===== src/rtl/keypad_decoder.sv =====
// keypad_decoder
// Reads the 4x4 keypad columns while the row scanner drives one-hot rows.
// Each debounced key press becomes a 4-bit code with a one-cycle strobe.
// Both press and release are debounced, and multi-key chords are rejected.
//
// Ports
//   clk        system clock, shared with the row scanner
//   rst        asynchronous, active-high reset
//   row_sel    {R1,R2,R3,R4} one-hot row drive from the scanner
//   col        {C1,C2,C3,C4} raw active-high columns, asynchronous to clk
//   key_code   4*row_index + col_index of the accepted key (R1/C1 = index 0)
//   key_valid  one-cycle strobe, key_code valid in the same cycle
//   key_held   high from press acceptance until release acceptance
//
// Optional feature: define KEYPAD_REPEAT_EN to build auto-repeat. The first
// repeat comes 2*REPEAT_SCANS scans after acceptance, and later repeats come
// every REPEAT_SCANS scans.
module keypad_decoder #(
  parameter int DEBOUNCE_SCANS = 4,
  parameter int REPEAT_SCANS   = 32
) (
  input  logic       clk,
  input  logic       rst,
  input  logic [3:0] row_sel,
  input  logic [3:0] col,
  output logic [3:0] key_code,
  output logic       key_valid,
  output logic       key_held
);

  if (DEBOUNCE_SCANS < 1 || DEBOUNCE_SCANS > 15) begin : g_bad_db
    $error("keypad_decoder: DEBOUNCE_SCANS must be 1..15");
  end
  if (REPEAT_SCANS < 2 || REPEAT_SCANS > 255) begin : g_bad_rpt
    $error("keypad_decoder: REPEAT_SCANS must be 2..255");
  end

  localparam logic [3:0] DB = 4'(DEBOUNCE_SCANS);

  typedef enum logic [1:0] {IDLE, PRESS_DB, PRESSED, RELEASE_DB} state_e;

  logic [3:0]  col_s1_q, col_s2_q;   // column synchronizer
  logic [3:0]  row_d1_q, row_d2_q;   // matching row delay
  logic [1:0]  vld_q;                // marks real samples vs post-reset fill
  logic [11:0] snap_q, snap_d;       // R1..R3 slots; R4 uses the live sample
  logic        inv_q;                // current scan saw a bad row drive
  state_e      state_q;
  logic [3:0]  cand_q, cnt_q, key_code_q;
  logic        key_valid_q, key_held_q;

  logic        row_ok, eos, single, match;
  logic [15:0] scan_bits;
  logic [4:0]  hits;
  logic [3:0]  hit_code, cnt_inc;

  // The reset fill of the delay line is not a sample. Without this qualifier,
  // those zero rows would poison the first real scan as invalid.
  assign row_ok = (row_d2_q != 4'd0) && ((row_d2_q & (row_d2_q - 4'd1)) == 4'd0);
  assign eos    = vld_q[1] && (row_d2_q == 4'b0001);

  // Slot for row r / column c is bit 4r+c. col[3] is C1.
  always_comb begin
    snap_d = snap_q;
    if (vld_q[1]) begin
      for (int r = 0; r < 3; r++) begin
        if (row_d2_q[3-r]) begin
          for (int c = 0; c < 4; c++) snap_d[4*r+c] = col_s2_q[3-c];
        end
      end
    end
  end

  // Scan classification. It only matters on end-of-scan cycles.
  always_comb begin
    scan_bits = {col_s2_q[0], col_s2_q[1], col_s2_q[2], col_s2_q[3], snap_q};
    hits      = 5'd0;
    hit_code  = 4'd0;
    for (int k = 0; k < 16; k++) begin
      if (scan_bits[k]) begin
        hits     = hits + 5'd1;
        hit_code = 4'(k);
      end
    end
  end

  assign single  = !inv_q && (hits == 5'd1);
  assign match   = single && (hit_code == cand_q);
  assign cnt_inc = (cnt_q == 4'hF) ? cnt_q : cnt_q + 4'd1;

`ifdef KEYPAD_REPEAT_EN
  localparam logic [8:0] RPT1 = 9'(REPEAT_SCANS);
  localparam logic [8:0] RPT2 = 9'(2 * REPEAT_SCANS);
  logic [8:0] rpt_q, rpt_inc;
  assign rpt_inc = rpt_q + 9'd1;
`endif

  always_ff @(posedge clk or posedge rst) begin
    if (rst) begin
      col_s1_q    <= '0;
      col_s2_q    <= '0;
      row_d1_q    <= '0;
      row_d2_q    <= '0;
      vld_q       <= '0;
      snap_q      <= '0;
      inv_q       <= 1'b0;
      state_q     <= IDLE;
      cand_q      <= '0;
      cnt_q       <= '0;
      key_code_q  <= '0;
      key_valid_q <= 1'b0;
      key_held_q  <= 1'b0;
`ifdef KEYPAD_REPEAT_EN
      rpt_q       <= '0;
`endif
    end else begin
      col_s1_q    <= col;
      col_s2_q    <= col_s1_q;
      row_d1_q    <= row_sel;
      row_d2_q    <= row_d1_q;
      vld_q       <= {vld_q[0], 1'b1};
      snap_q      <= snap_d;
      key_valid_q <= 1'b0;

      if (eos) begin
        inv_q <= 1'b0;
        unique case (state_q)
          IDLE: if (single) begin
            cand_q <= hit_code;
            cnt_q  <= 4'd1;
            if (DB <= 4'd1) begin
              key_code_q  <= hit_code;
              key_valid_q <= 1'b1;
              key_held_q  <= 1'b1;
              state_q     <= PRESSED;
            end else begin
              state_q <= PRESS_DB;
            end
          end
          PRESS_DB: begin
            if (match) begin
              cnt_q <= cnt_inc;
              if (cnt_inc >= DB) begin
                key_code_q  <= cand_q;
                key_valid_q <= 1'b1;
                key_held_q  <= 1'b1;
                state_q     <= PRESSED;
              end
            end else if (single) begin
              cand_q <= hit_code;
              cnt_q  <= 4'd1;
            end else begin
              cnt_q   <= 4'd0;
              state_q <= IDLE;
            end
          end
          PRESSED: begin
            if (match) begin
`ifdef KEYPAD_REPEAT_EN
              if (rpt_inc == RPT2) begin
                rpt_q       <= RPT1;
                key_valid_q <= 1'b1;
              end else begin
                rpt_q <= rpt_inc;
              end
`endif
            end else begin
`ifdef KEYPAD_REPEAT_EN
              rpt_q <= '0;
`endif
              cnt_q <= 4'd1;
              if (DB <= 4'd1) begin
                key_held_q <= 1'b0;
                state_q    <= IDLE;
              end else begin
                state_q <= RELEASE_DB;
              end
            end
          end
          RELEASE_DB: begin
            if (match) begin
              state_q <= PRESSED;
            end else begin
              cnt_q <= cnt_inc;
              if (cnt_inc >= DB) begin
                key_held_q <= 1'b0;
                state_q    <= IDLE;
              end
            end
          end
          default: state_q <= IDLE;
        endcase
      end else if (vld_q[1] && !row_ok) begin
        inv_q <= 1'b1;
      end
    end
  end

  assign key_code  = key_code_q;
  assign key_valid = key_valid_q;
  assign key_held  = key_held_q;

endmodule


===== config.mk =====
export PLATFORM = ihp-sg13g2
export DESIGN_NAME = keypad_decoder
export DESIGN_NICKNAME = d
export VERILOG_FILES = /design/src/rtl/keypad_decoder.sv
export SDC_FILE = /design/constraint.sdc
export NUM_CORES = 1
export LEC_CHECK = 0
export BUFFER_PORTS_ARGS = -buffer_cell sg13g2_buf_2
export CORE_UTILIZATION = 55
export DETAILED_ROUTE_END_ITERATION = 6
export PLACE_DENSITY = 0.8
export SYNTH_ARGS = -nofsm -noshare
export SYNTH_HDL_FRONTEND = slang
export SYNTH_SLANG_ARGS = --single-unit

===== constraint.sdc =====
create_clock -name clk -period 2.5 [get_ports clk]
set_input_delay 0.25 -clock clk [delete_from_list [all_inputs] [get_ports clk]]
set_output_delay 0.25 -clock clk [all_outputs]
set_load 0.02 [all_outputs]

==> reports/results.ini, run 1 <==
[die]
io_pins = 16
fp.dieW_um = 127
fp.dieH_um = 127
core_area_um2 = 7930
start_util_pct = 58.4
placementRows = 23
die-area_um2 = 16100
nWellTaps = 0

[clock_network]
ctsHoldBuffers = 0
cts_tree = done
post_cts.repair.setup_buffers = 0
cts.reportedPaths.clkPinSlew_ns = 0.05
clock_latency_ns = 0.23
clockBufferDepth = 2
h-tree-depth = 3
cts_buffers = 9
cts_sinks = 47
cts_root_buf = buf_4
ctsResizeCount = 0

[worst_setup_path]
cp.buffers_inverters = 0
crit_path_end = cnt_q[2]
arrival_ns = 2.37
required_ns = 2.59
cp_common_cell = xnor2_1
cp_cell_sequence = xnor2_1, xnor2_1, xnor2_1, mux2_2, and3_1, nor3_1, nor4_2, o21ai_1, mux2_1, nor4_2
start_kind = register
r2r_start = snap_q[0]
ff2ff_setup_slack_ns = 0.22
path_max_fanout = 8
startpoint = snap_q[0]
critPathTopFamily = XOR/XNOR gates
reg2reg_depth = 10
cpPeakStageDelay_ns = 0.31
criticalPathCategory = register to register
cp.depth = 10
critPathSlowestCell = o21ai_1
end_kind = register
r2r_end = cnt_q[2]

[sta]
post-route-min-period_ns = 2.28
hold_viol_final = 0
finalSetupViolations = 0
setup_tns_ns = 0
tightest_slew_ns = 0.329
maxSlewViolCount = 0
fmax_mhz = 439
fin_crit_sh_pct = 91.1
hold-worst-slack_ns = 0.110
rsz0062_at_grt = false
finClkSkew_ns = 0.00474
drv_fanout = 0
slew_headroom_pct = 86.9

[logic_synthesis]
ys_dominant_reg_cell = dfrbpq_1
synth_area_per_cell_um2 = 17.3
post-synth-top-count-cell = dfrbpq_1
synth_area_um2 = 4630
synth.area.top_cells = dfrbpq_1 (50%), mux2_1 (7.8%), o21ai_1 (4.5%), nand2_1 (4.2%), a221oi_1 (3.8%)
ys_seq_area_share_pct = 49.7
ys_ff_latch = 47
synthesis.instances = 268
synth_top_area_share_pct = 49.7
syn_nets = 278
synthTopCellsByCount = dfrbpq_1 (47), nand2_1 (27), o21ai_1 (23)
yosysUniqueCellTypes = 31
yosys.area.top_type = dfrbpq_1
yosysWarnings = 1

[drt]
drt_iter0_markers = 160
ant_nets = 0
wl_metal2_um = 3600
drt_pass1_iterations = 4
drc_errors = 0
vias = 1994
wirelength_um = 6790
wl_per_cell_um = 22.5
viasPerCell = 6.62
wl_metal4_um = 259
wl_metal3_um = 2920

[power]
power.total_mw = 1.69
clockPowerShare_pct = 16.9
power_density_nw_per_um2 = 343
leakagePower_nw = 215
peakVddDrop_mv = 2.24
p_switching_mw = 0.355
switching_share_pct = 21.0
power_frac_seq_pct = 65.6
p_int_mw = 1.33
p_comb_share_pct = 17.5

[placed_design]
io_buffers = 15
gp_congestion = 0.467
dp.cells = 291
hpwl_um = 5100

[layout]
seqCellArea_um2 = 2300
instances_no_fill = 301
drive_gt1_share_pct = 9.63
post-route-util_pct = 62.0
multiInputGateArea_um2 = 2130
n_fill_cell = 394
area_growth_pct = 6.07
layout.nets = 312
n_antenna_cell = 0

[run_status]
status = finished clean

[global_routing]
antenna_found_initial = 0
grt_overflow_total = 0
grt_pass1_vias = 1905
grt_pass1_wl_um = 11200
grt_start_max_net_pins = 9
grtUsageTotal_pct = 6.25

[worst_hold_path]
min_path_cells = 1
hp-class = input port to register

[job]
maxCapViolations = 0

## cells in the final DEF, fill, tap and decap left out
master,instances
nor2b_1,7
a221oi_1,12
mux2_1,20
o21ai_1,23
nor4_2,2
inv_1,18
nand2_1,27
nor4_1,2
dfrbpq_1,47
xor2_1,5
or2_1,7
or4_2,1
a21o_1,6
buf_2,15
nand4_1,3
nand3_1,7
and3_1,4
nor2_1,17
tiehi,1
nand3b_1,3
buf_1,15
buf_4,9
or3_1,1
a21oi_1,14
nor3_1,12
xnor2_1,7
a22oi_1,3
and2_1,6
mux2_2,2
nand2b_1,5
## area by class of cell
| type | instances | area share, % |
|---|---|---|
| Inverter | 17 | 1.88 |
| Clock inverter | 1 | 0.111 |
| Timing Repair Buffer | 30 | 4.99 |
| Sequential cell | 47 | 46.9 |
| Multi-Input combinational cell | 196 | 43.4 |
| Clock buffer | 9 | 2.66 |
| Tie cell | 1 | 0.148 |
## routing by layer
metal   GRT usage (%)  up-vias  part of all wire [%]
Metal5              0        -                     0
Metal4              0        0                   3.8
Metal3           9.29       40                    43
Metal2           16.6      904                    53
Metal1              -     1050                     -
## logic make-up (layout without fill, tap and decap cells)
family / count (synthesis) / in the layout / synth area share (%)
AOI/OAI and AO/OA: 58 / 58 / 13.4
xor gates and xnor gates: 12 / 12 / 3.76
buffers and inverters: 24 / 57 / 4.15
DFF: 47 / 47 / 49.7
muxes: 22 / 22 / 8.70
other: 1 / 1 / 0.157
and+or+nand+nor: 104 / 104 / 20.2
## through the flow
stage / cell area (um2) / setup slack [ns]
final: 4910 / 0.224
after global routing: 4910 / 0.0112
after CTS: 4910 / 0.237
after detailed placement: 4780 / 0.269
after global placement: 4780 / 0.309
after floorplan: 4630 / 0.429
## state kept, by name, summed over array words and instances (netlist names), 2 cells and up
| register | cells |
|---|---|
| snap_q | 12 |
| cand_q | 4 |
| cnt_q | 4 |
| col_s1_q | 4 |
| col_s2_q | 4 |
| key_code | 4 |
| row_d1_q | 4 |
| row_d2_q | 4 |
| state_q | 2 |
| vld_q | 2 |
## power groups by stage
stage | sequential, mW | clock [mW] | combinational [mW]
floorplan | 1.10 | 0 | 0.256
global placement | 1.12 | 0 | 0.286
detailed placement | 1.12 | 0 | 0.290
CTS | 1.11 | 0.298 | 0.293
global route | 1.11 | 0.322 | 0.326
finish | 1.11 | 0.285 | 0.295
## worst min path at each step
stage	slack, ns	endpoint	start
after floorplan	0.18	col_s2_q[0]	col_s1_q[0]
after global placement	0.18	col_s2_q[2]	col_s1_q[2]
after detailed placement	0.18	col_s2_q[0]	col_s1_q[0]
after CTS	0.09	row_d1_q[1]	row_sel[1]
after global routing	0.08	row_d1_q[0]	row_sel[0]
final	0.11	row_d1_q[3]	row_sel[3]
No activity file was read; power rests on OpenSTA's default activity.
==> run 2, diff against run 1 <==
- CORE_UTILIZATION: 55 -> 39
- MAX_ROUTING_LAYER: not set -> Metal4
- PLACE_DENSITY: 0.8 -> 0.61
==> run 2 against run 1 <==
- clock skew rose by 0.0015 ns
- die area rose by 29%
- register-to-register slack better by 0.06 ns
- critical path type unchanged
- largest power group unchanged
==> reports/results.ini, run 2 (synthesized netlist as in run 1, its figures left out) <==
[run_status]
status = finished clean  ; unchanged

[clock_network]
h-tree-depth = 3  ; unchanged
clock_latency_ns = 0.23  ; about the same
cts.reportedPaths.clkPinSlew_ns = 0.04  ; was 0.05 ns
cts_buffers = 9  ; unchanged
cts_root_buf = buf_4  ; unchanged
cts_sinks = 47  ; unchanged
clockBufferDepth = 2  ; unchanged
ctsHoldBuffers = 0  ; unchanged
post_cts.repair.setup_buffers = 0  ; unchanged
ctsResizeCount = 0  ; unchanged
cts_tree = done  ; unchanged

[die]
fp.dieH_um = 144  ; was 127 um
fp.dieW_um = 144  ; was 127 um
io_pins = 16  ; unchanged
nWellTaps = 0  ; unchanged
core_area_um2 = 11500  ; was 7930 um2
placementRows = 28  ; was 23
die-area_um2 = 20700  ; was 16100 um2
start_util_pct = 40.3  ; was 58.4%

[sta]
finClkSkew_ns = 0.00624  ; was 0.00474 ns
maxSlewViolCount = 0  ; unchanged
post-route-min-period_ns = 2.22  ; was 2.28 ns
fin_crit_sh_pct = 88.8  ; was 91.1%
hold-worst-slack_ns = 0.105  ; was 0.110 ns
setup_tns_ns = 0  ; unchanged
tightest_slew_ns = 0.319  ; was 0.329 ns
finalSetupViolations = 0  ; unchanged
slew_headroom_pct = 87.3  ; was 86.9%
hold_viol_final = 0  ; unchanged
rsz0062_at_grt = false  ; unchanged
drv_fanout = 0  ; unchanged
fmax_mhz = 451  ; was 439 MHz

[global_routing]
grt_pass1_vias = 2082  ; was 1905
grtUsageTotal_pct = 6.93  ; was 6.25%
grt_pass1_wl_um = 11800  ; was 11200 um
grt_overflow_total = 0  ; unchanged
grt_start_max_net_pins = 9  ; unchanged
antenna_found_initial = 0  ; unchanged

[worst_setup_path]
cp.buffers_inverters = 2  ; was 0
startpoint = snap_q[4]  ; was snap_q[0]
required_ns = 2.59  ; about the same
end_kind = register  ; unchanged
critPathSlowestCell = dfrbpq_1  ; was o21ai_1
r2r_start = snap_q[4]  ; was snap_q[0]
path_max_fanout = 8  ; unchanged
ff2ff_setup_slack_ns = 0.28  ; was 0.22 ns
cp_cell_sequence = buf_1, nand2_1, o21ai_1, a221oi_1, o21ai_1, or4_2, nand3_1, nor4_2, buf_1, a21oi_1, or3_1, a221oi_1  ; was xnor2_1, xnor2_1, xnor2_1, mux2_2, and3_1, nor3_1, nor4_2, o21ai_1, mux2_1, nor4_2
arrival_ns = 2.31  ; was 2.37 ns
critPathTopFamily = simple AND/OR/NAND/NOR gates  ; was XOR/XNOR gates
criticalPathCategory = register to register  ; unchanged
cpPeakStageDelay_ns = 0.26  ; was 0.31 ns
start_kind = register  ; unchanged

[layout]
drive_gt1_share_pct = 9.60  ; was 9.63%
largest_register_ffs = 12  ; unchanged
layout_commonest_cell = dfrbpq_1  ; unchanged
top_register = snap_q  ; unchanged
n_antenna_cell = 0  ; unchanged
area_growth_pct = 6.23  ; was 6.07%
layout.nets = 313  ; was 312
final_cell_mix = dfrbpq_1 (47), nand2_1 (27), o21ai_1 (23)  ; unchanged
post-route-util_pct = 42.9  ; was 62.0%

[drt]
viasPerCell = 6.41  ; was 6.62
drt_iter0_markers = 180  ; was 160
wl_per_cell_um = 22.9  ; was 22.5 um
highest_layer = Metal4  ; unchanged
wl_metal2_um = 3740  ; was 3600 um
wl_metal3_um = 2960  ; was 2920 um
drc_errors = 0  ; unchanged
vias = 1936  ; was 1994
ant_nets = 0  ; unchanged
wirelength_um = 6920  ; was 6790 um
drt_pass1_iterations = 4  ; unchanged
wl_metal4_um = 228  ; was 259 um

[worst_hold_path]
worstHoldStart = row_sel[1]  ; was row_sel[3]
hp-class = input port to register  ; unchanged

[placed_design]
gp_congestion = 0.576  ; was 0.467
io_buffers = 15  ; unchanged
hpwl_um = 5270  ; was 5100 um

[job]
maxCapViolations = 0  ; unchanged

[power]
peakVddDrop_mv = 1.87  ; was 2.24 mV
leakagePower_nw = 431  ; was 215 nW
power_density_nw_per_um2 = 343  ; about the same

run 2: cell types whose count changed in the layout (fill, tap and decap cells not counted):
| cell | before | now |
|---|---|---|
| buf_1 | 15 | 16 |
run 2: stage by stage:
stage	std cells	area [um2]	total power [mW]	setup WS [ns]
floorplan	268	4630	1.36	0.429
detailed placement	292	4780	1.41	0.300
finish	302	4920	1.69	0.281
global placement	292	4780	1.41	0.340
global route	302	4920	1.77	0.0247
CTS	302	4920	1.70	0.274
run 2: worst reg2reg max path, stage delays in order (launching register included):
cell and delay [ns]:
dfrbpq_1 0.26, buf_1 0.13, nand2_1 0.14, o21ai_1 0.13, a221oi_1 0.11, o21ai_1 0.20
or4_2 0.15, nand3_1 0.17, nor4_2 0.24, buf_1 0.16, a21oi_1 0.09, or3_1 0.16
a221oi_1 0.14
run 2: final cells by class:
class | instances | area (um2)
clock inverters | 1 | 5.44
inverters | 17 | 92.5
clock buffers | 9 | 131
flip-flops and latches | 47 | 2300
multi-input cells | 196 | 2130
tie cells | 1 | 7.26
fillers | 694 | 6560
repair buffers | 31 | 252
run 2: layer usage:
layer   global-route usage (%)  vias up
Metal1                       -     1050
Metal3                    7.83       48
Metal4                   0.136        0
Metal5                       -        -
Metal2                    12.6      838
run 2: final timing paths:
| kind | endpoint | depth (start not counted) |
|---|---|---|
| min in group asynchronous | snap_q[9] | 2 |
| min reg2reg | row_d2_q[1] | 0 |
| max reg2reg | cnt_q[1] | 12 |
| max in group asynchronous | col_s2_q[3] | 4 |
| max | cnt_q[1] | 12 |
| min | row_d1_q[1] | 1 |
run 2: power breakdown:
group          total (mW)  switching [mW]  internal, mW
clock               0.288           0.154         0.133
sequential           1.10          0.0431          1.06
combinational       0.298           0.161         0.137
==> run 3, diff against run 2 <==
- MAX_ROUTING_LAYER: Metal4 -> not set
==> run 3 against run 2 <==
- clock power is essentially flat
- clock skew is essentially flat
- final area is the same
- wire length shrank 0.68%
- critical path type unchanged
- global-route usage shrank 2.0 points
- sequential power is essentially flat
- first-iteration DRC count shrank 26%
- worst setup slack gained 0.0078 ns
- highest routed layer unchanged
- sequential share of layout area is the same
- utilization is the same
==> reports/results.ini, run 3 (synthesized netlist as in run 1, its figures left out) <==
[clock_network]
ctsResizeCount = 0  ; unchanged
cts.reportedPaths.clkPinSlew_ns = 0.04  ; about the same
cts_root_buf = buf_4  ; unchanged
cts_buffers = 9  ; unchanged
post_cts.repair.setup_buffers = 0  ; unchanged
h-tree-depth = 3  ; unchanged
ctsHoldBuffers = 0  ; unchanged
clock_latency_ns = 0.23  ; about the same
cts_tree = done  ; unchanged
cts_sinks = 47  ; unchanged
clockBufferDepth = 2  ; unchanged

[layout]
largest_register_ffs = 12  ; unchanged
layout.nets = 313  ; unchanged
final_cell_mix = dfrbpq_1 (47), nand2_1 (27), o21ai_1 (23)  ; unchanged
top_register = snap_q  ; unchanged
drive_gt1_share_pct = 9.60  ; unchanged
area_growth_pct = 6.23  ; unchanged
n_fill_cell = 694  ; unchanged
layout_commonest_cell = dfrbpq_1  ; unchanged
instances_no_fill = 302  ; unchanged
n_antenna_cell = 0  ; unchanged
finish.instance_area_um2 = 4920  ; unchanged
post-route-util_pct = 42.9  ; unchanged

[job]
maxCapViolations = 0  ; unchanged

[worst_setup_path]
cp.depth = 11  ; was 12
cp_cell_sequence = xnor2_1, xnor2_1, xnor2_1, mux2_2, a221oi_1, nor3_1, nor4_2, buf_1, a21oi_1, or3_1, a221oi_1  ; was buf_1, nand2_1, o21ai_1, a221oi_1, o21ai_1, or4_2, nand3_1, nor4_2, buf_1, a21oi_1, or3_1, a221oi_1
r2r_start = snap_q[0]  ; was snap_q[4]
end_kind = register  ; unchanged
critPathTopFamily = XOR/XNOR gates  ; was simple AND/OR/NAND/NOR gates
arrival_ns = 2.30  ; was 2.31 ns
cp_common_cell = xnor2_1
r2r_end = cnt_q[1]  ; unchanged
path_max_fanout = 8  ; unchanged
cpPeakStageDelay_ns = 0.28  ; was 0.26 ns
cp.buffers_inverters = 1  ; was 2
critPathSlowestCell = xnor2_1  ; was dfrbpq_1
reg2reg_depth = 11  ; was 12
criticalPathCategory = register to register  ; unchanged
required_ns = 2.59  ; about the same
ff2ff_setup_slack_ns = 0.29  ; was 0.28 ns
start_kind = register  ; unchanged

[sta]
rsz0062_at_grt = false  ; unchanged
slew_headroom_pct = 87.4  ; was 87.3%
maxSlewViolCount = 0  ; unchanged
fin_crit_sh_pct = 88.5  ; was 88.8%
finClkSkew_ns = 0.00642  ; was 0.00624 ns
tightest_slew_ns = 0.317  ; was 0.319 ns
setup_tns_ns = 0  ; unchanged
finalSetupViolations = 0  ; unchanged
post-route-min-period_ns = 2.21  ; was 2.22 ns
drv_fanout = 0  ; unchanged
hold_viol_final = 0  ; unchanged
fmax_mhz = 452  ; was 451 MHz

[die]
io_pins = 16  ; unchanged
nWellTaps = 0  ; unchanged
placementRows = 28  ; unchanged
die-area_um2 = 20700  ; unchanged
start_util_pct = 40.3  ; unchanged
fp.dieH_um = 144  ; unchanged
fp.dieW_um = 144  ; unchanged
core_area_um2 = 11500  ; unchanged

[drt]
ant_nets = 0  ; unchanged
wirelength_um = 6880  ; was 6920 um
wl_per_cell_um = 22.8  ; was 22.9 um
viasPerCell = 6.39  ; was 6.41
vias = 1931  ; was 1936
drt_iter0_markers = 134  ; was 180
drc_errors = 0  ; unchanged
drt_pass1_iterations = 4  ; unchanged

[global_routing]
grtUsagemetal4_pct = 0.136  ; unchanged
grt_use_metal2_pct = 12.2  ; was 12.6%
grt_start_max_net_pins = 9  ; unchanged
grt_pass1_vias = 2082  ; unchanged
metal3_usage_pct = 8.06  ; was 7.83%
grt_pass1_wl_um = 11700  ; was 11800 um
grt_overflow_total = 0  ; unchanged
grtUsageTotal_pct = 4.97  ; was 6.93%
antenna_found_initial = 0  ; unchanged
gr-max-usage-layer = Metal2  ; unchanged

[power]
p_int_mw = 1.33  ; about the same
power.total_mw = 1.69  ; about the same
power_density_nw_per_um2 = 343  ; about the same
peakVddDrop_mv = 1.87  ; about the same
p_comb_share_pct = 17.7  ; was 17.6%
p_switching_mw = 0.356  ; was 0.358 mW
power_frac_seq_pct = 65.4  ; was 65.3%
leakagePower_nw = 431  ; unchanged
switching_share_pct = 21.1  ; was 21.2%
clockPowerShare_pct = 16.9  ; was 17.0%

[worst_hold_path]
hold_end = row_d1_q[1]  ; unchanged
min_path_cells = 1  ; unchanged
hp-class = input port to register  ; unchanged
worstHoldStart = row_sel[1]  ; unchanged

[placed_design]
hpwl_um = 5270  ; unchanged
io_buffers = 15  ; unchanged
dpl-instance-area_um2 = 4780  ; unchanged
gp_congestion = 0.468  ; was 0.576
dp.cells = 292  ; unchanged

[run_status]
status = finished clean  ; unchanged

-- run 3: worst max-delay path by stage --
stage	start	to	slack (ns)
2_1_floorplan	snap_q[3]	key_code[0]	0.43
3_3_place_gp	snap_q[4]	cnt_q[2]	0.34
3_5_place_dp	snap_q[4]	cnt_q[2]	0.30
4_1_cts	snap_q[4]	cnt_q[2]	0.27
5_1_grt	snap_q[4]	cnt_q[1]	0.03
6_report	snap_q[0]	cnt_q[1]	0.29
-- run 3: area by class of cell --
type,count,area (um2),area share (%)
tie cells,1,7.26,0.147
flip-flops and latches,47,2300,46.8
multi-input cells,196,2130,43.3
clock inverters,1,5.44,0.111
inverters,17,92.5,1.88
repair buffers,31,252,5.13
clock buffers,9,131,2.65
-- run 3: through the flow --
stage | worst slack, ns | hold WS [ns]
6_report | 0.288 | 0.108
5_1_grt | 0.0254 | 0.0782
4_1_cts | 0.274 | 0.0943
3_5_place_dp | 0.300 | 0.184
3_3_place_gp | 0.340 | 0.185
2_1_floorplan | 0.429 | 0.184
-- run 3: routing by layer --
| metal | part of all wire, % | vias to the layer above | wire [um] |
|---|---|---|---|
| Metal1 | - | 1050 | - |
| Metal4 | 1.6 | 0 | 107 |
| Metal3 | 43 | 29 | 2980 |
| Metal5 | 0 | - | 0 |
| Metal2 | 55 | 852 | 3790 |
-- run 3: power groups by stage --
stage	Combinational (mW)	Clock (mW)	Sequential (mW)
after floorplan	0.256	0	1.10
after global placement	0.291	0	1.12
after detailed placement	0.296	0	1.12
after CTS	0.298	0.298	1.10
after global routing	0.335	0.322	1.11
final	0.298	0.285	1.10
-- run 3: worst register-to-register path, delay by kind of cell (launching register included) --
family / cells / stage delay (ns)
XOR/XNOR: 3 / 0.53
AND/OR/NAND/NOR: 3 / 0.49
AO/OA/AOI/OAI: 3 / 0.36
flip-flops: 1 / 0.26
multiplexers: 1 / 0.26
buffers and inverters: 1 / 0.16
